===== src/rtl/mul32_vec_if.sv =====
// Operand/result handshake bundle between the vector issue stage and the
// mul32 sequencer.
interface mul32_vec_if;
    logic        in_valid;
    logic        in_ready;
    logic [31:0] operand_a;
    logic [31:0] operand_b;
    logic [1:0]  precision;
    logic        out_valid;
    logic        out_ready;
    logic [63:0] result;
    logic        busy;

    modport master (
        output in_valid, operand_a, operand_b, precision, out_ready,
        input  in_ready, out_valid, result, busy
    );

    modport slave (
        input  in_valid, operand_a, operand_b, precision, out_ready,
        output in_ready, out_valid, result, busy
    );
endinterface


===== src/rtl/mul32_vec_seq_ctrl.sv =====
// Sequencer that time-shares one 16-bit lane multiplier to build 4x8, 2x16
// or 1x32 unsigned vector products, plus the multiplier itself.
module multiplier_16bit #(
    parameter int unsigned LATENCY = 1
) (
    input  logic        clk,
    input  logic        rst_n,
    input  logic [15:0] a,
    input  logic [15:0] b,
    input  logic [1:0]  precision,
    output logic [31:0] product
);
    logic [31:0] prod_c;
    logic [31:0] pipe [LATENCY];

    // 00: two independent byte lanes {hi*hi, lo*lo}; otherwise one 16x16
    always_comb begin
        prod_c = 32'(a) * 32'(b);
        if (precision == 2'b00) begin
            prod_c = {16'(16'(a[15:8]) * 16'(b[15:8])),
                      16'(16'(a[7:0])  * 16'(b[7:0]))};
        end
    end

    always_ff @(posedge clk or negedge rst_n) begin
        if (!rst_n) begin
            for (int i = 0; i < int'(LATENCY); i++) pipe[i] <= '0;
        end else begin
            pipe[0] <= prod_c;
            for (int i = 1; i < int'(LATENCY); i++) pipe[i] <= pipe[i-1];
        end
    end

    assign product = pipe[LATENCY-1];
endmodule

module mul32_vec_seq_ctrl #(
    parameter int unsigned MUL_LATENCY = 1
) (
    input  logic         clk,
    input  logic         rst,
    mul32_vec_if.slave   bus
);
    localparam int unsigned PW = 2;

    typedef enum logic [1:0] {IDLE, RUN, DONE} state_t;

    state_t        state, state_nxt;
    logic [31:0]   op_a, op_b;
    logic          wide, lanes8;
    logic [PW-1:0] iss, last_idx;
    logic          iss_en;
    logic          accept, issue;
    logic [15:0]   mul_a, mul_b;
    logic [1:0]    mul_prec;
    logic [31:0]   mul_prod;
    logic [MUL_LATENCY-1:0] pipe_vld;
    logic [PW-1:0] pipe_tag [MUL_LATENCY];
    logic          cap_vld;
    logic [PW-1:0] cap_tag;
    logic [63:0]   cap_term;
    logic [63:0]   acc;
    logic          cap_last;

    multiplier_16bit #(.LATENCY(MUL_LATENCY)) u_mul (
        .clk       (clk),
        .rst_n     (~rst),
        .a         (mul_a),
        .b         (mul_b),
        .precision (mul_prec),
        .product   (mul_prod)
    );

    always_ff @(posedge clk) begin
        if (rst) state <= IDLE;
        else     state <= state_nxt;
    end

    // Next state plus per-pass operand selection
    always_comb begin
        state_nxt = state;
        accept    = 1'b0;
        mul_a     = op_a[15:0];
        mul_b     = op_b[15:0];
        mul_prec  = lanes8 ? 2'b00 : 2'b01;
        unique case (state)
            IDLE: if (bus.in_valid) begin
                accept    = 1'b1;
                state_nxt = RUN;
            end
            RUN:  if (cap_last) state_nxt = DONE;
            DONE: if (bus.out_ready) state_nxt = IDLE;
            default: state_nxt = IDLE;
        endcase
        unique case (iss)
            2'd0: begin mul_a = op_a[15:0];  mul_b = op_b[15:0];  end
            2'd1: begin
                mul_a = wide ? op_a[15:0] : op_a[31:16];
                mul_b = op_b[31:16];
            end
            2'd2: begin mul_a = op_a[31:16]; mul_b = op_b[15:0];  end
            default: begin mul_a = op_a[31:16]; mul_b = op_b[31:16]; end
        endcase
    end

    assign issue    = (state == RUN) && iss_en;
    assign last_idx = wide ? PW'(3) : PW'(1);
    assign cap_vld  = pipe_vld[MUL_LATENCY-1];
    assign cap_tag  = pipe_tag[MUL_LATENCY-1];

    // Partial-product weight for the 32x32 passes: AL*BL, AL*BH, AH*BL, AH*BH
    always_comb begin
        cap_term = 64'(mul_prod);
        if (cap_tag == PW'(3))      cap_term = 64'(mul_prod) << 32;
        else if (cap_tag != PW'(0)) cap_term = 64'(mul_prod) << 16;
    end

    always_ff @(posedge clk) begin
        if (rst) begin
            bus.in_ready  <= 1'b1;
            bus.out_valid <= 1'b0;
            bus.result    <= '0;
            bus.busy      <= 1'b0;
            op_a          <= '0;
            op_b          <= '0;
            wide          <= 1'b0;
            lanes8        <= 1'b0;
            iss           <= '0;
            iss_en        <= 1'b0;
            pipe_vld      <= '0;
            for (int i = 0; i < int'(MUL_LATENCY); i++) pipe_tag[i] <= '0;
            acc           <= '0;
            cap_last      <= 1'b0;
        end else begin
            bus.in_ready  <= (state_nxt == IDLE);
            bus.out_valid <= (state_nxt == DONE);
            bus.busy      <= (state_nxt != IDLE);

            if (accept) begin
                op_a   <= bus.operand_a;
                op_b   <= bus.operand_b;
                wide   <= bus.precision[1];
                lanes8 <= (bus.precision == 2'b00);
                iss    <= '0;
                iss_en <= 1'b1;
            end else if (issue) begin
                iss <= iss + PW'(1);
                if (iss == last_idx) iss_en <= 1'b0;
            end

            // Pass tags travel alongside the multiplier pipeline
            pipe_vld[0] <= issue;
            pipe_tag[0] <= iss;
            for (int i = 1; i < int'(MUL_LATENCY); i++) begin
                pipe_vld[i] <= pipe_vld[i-1];
                pipe_tag[i] <= pipe_tag[i-1];
            end

            if (accept) begin
                acc <= '0;
            end else if (cap_vld) begin
                if (wide)                 acc         <= acc + cap_term;
                else if (cap_tag[0] == 1'b0) acc[31:0] <= mul_prod;
                else                      acc[63:32]  <= mul_prod;
            end
            cap_last <= cap_vld && (cap_tag == last_idx);

            if ((state == RUN) && cap_last) bus.result <= acc;
        end
    end
endmodule


===== src/flat_wrapper.sv =====
// flat-port wrapper written by rule: the top's interface ports become plain ports
module mul32_vec_seq_ctrl_flat 
#(
    parameter int unsigned MUL_LATENCY = 1
)
  (clk, rst, bus_in_valid, bus_operand_a, bus_operand_b, bus_precision, bus_out_ready, bus_in_ready, bus_out_valid, bus_result, bus_busy);
  mul32_vec_if bus_i ();
  input  logic clk;
  input  logic rst;
  input wire logic [$bits(bus_i.in_valid)-1:0] bus_in_valid;
  input wire logic [$bits(bus_i.operand_a)-1:0] bus_operand_a;
  input wire logic [$bits(bus_i.operand_b)-1:0] bus_operand_b;
  input wire logic [$bits(bus_i.precision)-1:0] bus_precision;
  input wire logic [$bits(bus_i.out_ready)-1:0] bus_out_ready;
  output wire logic [$bits(bus_i.in_ready)-1:0] bus_in_ready;
  output wire logic [$bits(bus_i.out_valid)-1:0] bus_out_valid;
  output wire logic [$bits(bus_i.result)-1:0] bus_result;
  output wire logic [$bits(bus_i.busy)-1:0] bus_busy;
  assign bus_i.in_valid = bus_in_valid;
  assign bus_i.operand_a = bus_operand_a;
  assign bus_i.operand_b = bus_operand_b;
  assign bus_i.precision = bus_precision;
  assign bus_i.out_ready = bus_out_ready;
  assign bus_in_ready = bus_i.in_ready;
  assign bus_out_valid = bus_i.out_valid;
  assign bus_result = bus_i.result;
  assign bus_busy = bus_i.busy;
  mul32_vec_seq_ctrl #(.MUL_LATENCY(MUL_LATENCY)) u_core (.clk(clk), .rst(rst), .bus(bus_i));
endmodule

===== config.mk =====
export PLATFORM = ihp-sg13g2
export DESIGN_NAME = mul32_vec_seq_ctrl_flat
export DESIGN_NICKNAME = d
export VERILOG_FILES = /design/src/rtl/mul32_vec_if.sv /design/src/rtl/mul32_vec_seq_ctrl.sv /design/src/flat_wrapper.sv
export SDC_FILE = /design/constraint.sdc
export NUM_CORES = 2
export LEC_CHECK = 0
export ABC_AREA = 1
export BUFFER_PORTS_ARGS = -buffer_cell sg13g2_buf_2
export CAP_MARGIN = 5
export CORE_MARGIN = 22
export CORE_UTILIZATION = 29
export DETAILED_ROUTE_END_ITERATION = 12
export HOLD_SLACK_MARGIN = 0.1
export PLACE_DENSITY_LB_ADDON = 0.08
export SLEW_MARGIN = 25
export SYNTH_ARGS = -nofsm -noshare
export SYNTH_HDL_FRONTEND = slang
export SYNTH_SLANG_ARGS = --single-unit

===== constraint.sdc =====
create_clock -name clk -period 5.3 [get_ports clk]
set_input_delay 0.53 -clock clk [delete_from_list [all_inputs] [get_ports clk]]
set_output_delay 0.53 -clock clk [all_outputs]
set_load 0.03 [all_outputs]

-- After elaboration in Yosys (flattened, before gate mapping)
Memories as Yosys holds them, arrays and structs flattened.
Cells that the tools add are included.
- equality and inequality tests: 9
- add/sub/neg operators: 2
- mux-type cells: 25
- reductions and logical operators: 19
- multiply operators: 3
- operator list (operator ; number):
    2-to-1 mux 64 bit ; 2
    2-to-1 mux 32 bit ; 3
    adder 64 bit ; 1
    2-to-1 mux 48 bit ; 1
    multiplier 16 x 16 -> 32 bit ; 1
    multiplier 8 x 8 -> 16 bit ; 2
    2-to-1 mux 16 bit ; 2
    case mux 16 bit (2 select lines) ; 1
    zero test 2 bit ; 5
    2-to-1 mux 1 bit ; 10
    2-to-1 mux 2 bit ; 5
    nonzero test 2 bit ; 5
    equality test 2 bit (second input constant) ; 4
    case mux 2 bit (3 select lines) ; 1
    AND reduction 2 bit ; 3
    OR reduction 2 bit ; 3
    equality test 2 x 1 -> 1 bit (second input constant) ; 2
    equality test 2 bit ; 2
    logical AND 1 bit ; 3
    adder 2 x 1 -> 2 bit (second input constant) ; 1
    != test 2 x 1 -> 1 bit (second input constant) ; 1
- register bits after elaboration: 236
- input bits: 70
- logic and storage cells: 75
- memories kept: 1
- bits in writable memories: 2
- memories (name ; depth ; width ; read ports ; clocked after Yosys merged registers in ; wr ports ; line ; RTL):
    u_core.pipe_tag ; 1 ; 2 ; 1 ; 0 ; 1 ; mul32_vec_seq_ctrl.sv:58 ; logic [PW-1:0] pipe_tag [MUL_LATENCY];

-- Logic depth before layout (Yosys ltp)
An unclocked memory read counts as a cell.
- word-level depth: 6
- gate-level depth with buffers: 57
- mapped depth without buffers: 51

-- Hierarchy
A second synthesis with hierarchy kept.
- cells, all modules: 4125
- area total of the unflattened synthesis: 47058.1 µm²
- modules (own cells, without submodules) (module ; sequential area each (µm²) ; times used ; cells an instance ; area each (µm²)):
    multiplier_16bit ; 1567.6 ; 1 ; 2373 ; 24073.8
    mul32_vec_seq_ctrl ; 10042.7 ; 1 ; 1752 ; 22984.2

-- Worst setup path after synthesis
Ideal clock, no wire load.
- path kind: register to register
- start point: register u_core.wide
- end point: register u_core.u_mul.pipe (netlist bit u_core.u_mul.product[31])
- path slack: 1340 ps
- data required time: 5173 ps
- stages on the path, launching flop included: 43
- period minus slack after synthesis: 3960 ps
- data arrival time: 3833 ps
- buffers on the path: 5
- library setup time: 127 ps
- cell sequence: dfrbpq_1 buf_16 inv_8 nand2_2 buf_8 nand2_2 buf_8 nand2_2 nand2_1 buf_4 buf_8 inv_1 nand2_1 nor2_1 nor2_1 xnor2_1 xnor2_1 xnor2_1 [... 7 more ...] xnor2_1 xor2_1 nand2_2 nand3_1 nand3_1 nand2_2 nand3_1 nand2_2 nand3_1 nand2_2 nand3_1 nand2_2 nand3_1 nand2_2 nand3_1 nand2_1 nand2_2 o21ai_1
- word-level cells in the longest chain between the ends: 4
- elaborated cells between the ends (all ways): 5
- classes of those cells: 2 x mul; 3 x mux
- ends and longest elaborated chain (item ; line ; RTL):
    start, declared ; mul32_vec_seq_ctrl.sv:50 ; logic wide, lanes8;
    start signal, assigned ; mul32_vec_seq_ctrl.sv:142 ; wide <= bus.precision[1];
    2-to-1 mux 16 bit * ; mul32_vec_seq_ctrl.sv:98 ; mul_a = wide ? op_a[15:0] : op_a[31:16];
    case mux 16 bit (2 select lines) * ; mul32_vec_seq_ctrl.sv:95 ; unique case (iss)
    multiplier 16 x 16 -> 32 bit / multiplier 8 x 8 -> 16 bit (equally long branches) ; mul32_vec_seq_ctrl.sv:18, mul32_vec_seq_ctrl.sv:20 ;
    2-to-1 mux 32 bit * ; mul32_vec_seq_ctrl.sv:19 ; if (precision == 2'b00) begin
    net u_core.u_mul.prod_c[31] ; mul32_vec_seq_ctrl.sv:13 ; logic [31:0] prod_c;
    end, declared ; mul32_vec_seq_ctrl.sv:14 ; logic [31:0] pipe [LATENCY];
Mark *: on every way through the listed nets, which the timed path passes. The rest lies on a longest branch.
A chain may end at the register's enable or synchronous reset.

-- Final worst setup path
- start point: register u_core.wide
- end point: register u_core.u_mul.pipe (netlist bit u_core.u_mul.product[29])
The elaborated chain is that of the path after synthesis.

==> metrics.cfg <==
[outcome]
outcome = completed

[power_and_ir_drop]
pwr-share-clk = 0.272
p_int_mw = 4.458
vdd_ir_drop_max_mv = 5.131
power.total_mw = 6.450
p_comb_frac = 0.300
switching_share = 0.3078
power_switching_mw = 1.985
power_density_nw_per_um2 = 124.8
total_leakage_power_nw = 6942
power_frac_seq = 0.428

[logic_synthesis]
yosysMostFrequentCell = inv_1
yosys.area_share.simple = 0.2809
synth_warnings = 1
synth_commonest_cells = inv_1, nand2_1, a21oi_1
synth_top_area_cell = dfrbpq_1
synthFlopType = dfrbpq_1
synthCells = 4096
yosys.cell_types.count = 35
synth-seq-area-share = 0.2474
synth_comb_area_leader = simple AND/OR/NAND/NOR gates
synth-seq-cells = 237
synth_top_area_share = 0.2474
synth_xor_area_frac = 0.1605
synthMuxAreaShare = 0
synth_area_um2 = 46940
syn_avg_cell_area_um2 = 11.46
synth_compound_area_frac = 0.2026
synth_area_leaders = dfrbpq_1, a21oi_1, xor2_1

[worst_setup_path]
worst_path_max_delay_cell = dfrbpq_1
cp_top_family = simple AND/OR/NAND/NOR gates
required_ns = 5.46
worst_ep_arrival_time_ns = 4.92
crit_path_end_kind = flop
slowest_delay_ns = 0.23
r2r_slack_ns = 0.54
cp_max_fo = 8
worst-setup-path-type = flop to flop
crit_buf_inv = 4
start_kind = flop
crit_top_cell = nand2_2

[placed_design]
place_hpwl_um = 109800
portBuffers = 136
place_ws_ns = 0.2025
post_dp_cell_area_um2 = 49330
gp_congestion = 0.4908

[drt]
drcViolationCount = 0
metal3WireLength_um = 55540
viasPerCell = 5.839
dr.first_iter.drc_count = 1287
routedWlPerCell_um = 28.43
vias = 26500
ant_nets = 0
wl_um = 129000
detail_route.wirelength.metal2_um = 69540
metal4_length_um = 3947
dr.pass1.iters = 5

[floorplan]
die_x_um = 446.3
ios = 137
core_area_um2 = 161000
tap_cells = 0
dieArea_um2 = 199200
dieHeight_um = 446.3
rows = 106
start_util = 0.2916

[finish]
nets = 4608
final_util = 0.3211
fin_area_um2 = 51690
area_growth_pct = 10.13
diodes = 0
drive_gt1_frac = 0.08482

[sta]
hold_viol_final = 0
tightest_slew_ns = 0.4374
drv_fanout = 0
setup_tns_ns = 0
setup_viol = 0
min_period_ns = 4.756
fmax_mhz = 210.3
fin_crit_sh = 0.8973
skew_ns = 0.02417
rsz0062_at_grt = no
drv_slew = 0
worst_slack_ns = 0.5441
maxSlewHeadroom = 0.8255

[clock_network]
htreeDepth = 3
insertion_delay_ns = 0.29
cts_sinks = 237
cts_buffer_depth = 3
cts_buffers = 39
cts-root-buf = buf_16
cts_tree = done
clkTransAtPathRegs_ns = 0.03

[job]
drv_cap = 0

[grt]
grt_max_degree = 9
antenna_found_initial = 1
grt_usage = 0.08312
grt_pass1_wl_um = 188600
grt-ovfl-total = 0
grt_pass1_vias = 26260

[worst_hold_path]
hold_class = flop to flop

-- worst min-delay path: cells and delay by family (launching register included) --
kind | cells | cell delay, ns
flops | 1 | 0.17
simple gates | 1 | 0.04
compound gates | 1 | 0.04
-- power groups by stage --
stage          Combinational, mW  Clock, mW  Sequential, mW
2_1_floorplan               1.53          0            2.65
3_3_place_gp                1.92          0            2.78
3_5_place_dp                1.92          0            2.78
4_1_cts                     1.93       1.79            2.76
5_1_grt                     2.17       1.86            2.78
6_report                    1.94       1.76            2.76
-- repair_timing --
action | 4_1_cts | 5_1_grt
hold buffers | 0 | 0
gates resized for setup | 0 | 26
setup buffers | 0 | 43
endpoints found under the setup margin | 0 | 8
-- final timing paths --
path | start | end | depth (start not counted)
setup / recovery | u_core.wide$_SDFFE_PP0P_ | u_core.u_mul.product[29]$_DFF_PP0_ | 40
hold / removal | u_core.cap_vld$_SDFF_PP0_ | u_core.cap_last$_SDFF_PP0_ | 2
setup reg to reg | u_core.wide$_SDFFE_PP0P_ | u_core.u_mul.product[29]$_DFF_PP0_ | 40
hold reg to reg | u_core.cap_vld$_SDFF_PP0_ | u_core.cap_last$_SDFF_PP0_ | 2
max in group asynchronous | rst | u_core.u_mul.product[3]$_DFF_PP0_ | 5
min in group asynchronous | rst | u_core.u_mul.product[28]$_DFF_PP0_ | 3
-- per-layer routing --
metal,GRT usage,share of wire
Metal3,0.1317,0.43
Metal4,0.001351,0.031
Metal5,0,0.000031
Metal2,0.2068,0.54
-- cells in the final DEF, fill, tap and decap left out, types with 68 or more instances in the layout --
master,count
buf_2,152
and2_1,73
nand2_1,511
nor2_1,450
tiehi,205
a21oi_1,508
xor2_1,263
nor2b_1,88
nand2b_1,68
nand3_1,193
dfrbpq_1,236
xnor2_1,256
nand2_2,103
a221oi_1,69
o21ai_1,297
inv_1,511
buf_1,255
-- sequential cells by signal (all words and copies together) (netlist names), 2 cells and up --
signal	cells
u_core.u_mul.product	32
u_core.op_a	32
u_core.iss	2
u_core.pipe_tag	2
u_core.acc	64
u_core.bus.result	64
u_core.op_b	32
-- kinds of logic after synthesis --
| logic type | Yosys count |
|---|---|
| AOI/OAI and AO/OA | 973 |
| xor gates and xnor gates | 519 |
| other | 1 |
| and+or+nand+nor | 1606 |
| buffers and inverters | 760 |
| DFF | 237 |
-- final cells by class --
| cell class | instances | area (um^2) |
|---|---|---|
| clock buffer | 42 | 1883 |
| fill | 11240 | 109300 |
| inverter | 538 | 2996 |
| multi-input combinational | 3098 | 30270 |
| sequential | 237 | 11610 |
| tie | 205 | 1488 |
| timing repair buffer | 419 | 3449 |
-- per-stage QoR --
step	cells	hold WS (ns)
floorplan	4300	0.2582
global placement	4455	0.2830
detailed placement	4455	0.2824
CTS	4497	0.2891
global route	4539	0.2767
finish	4539	0.2858
(Power assumes the default switching activity.)
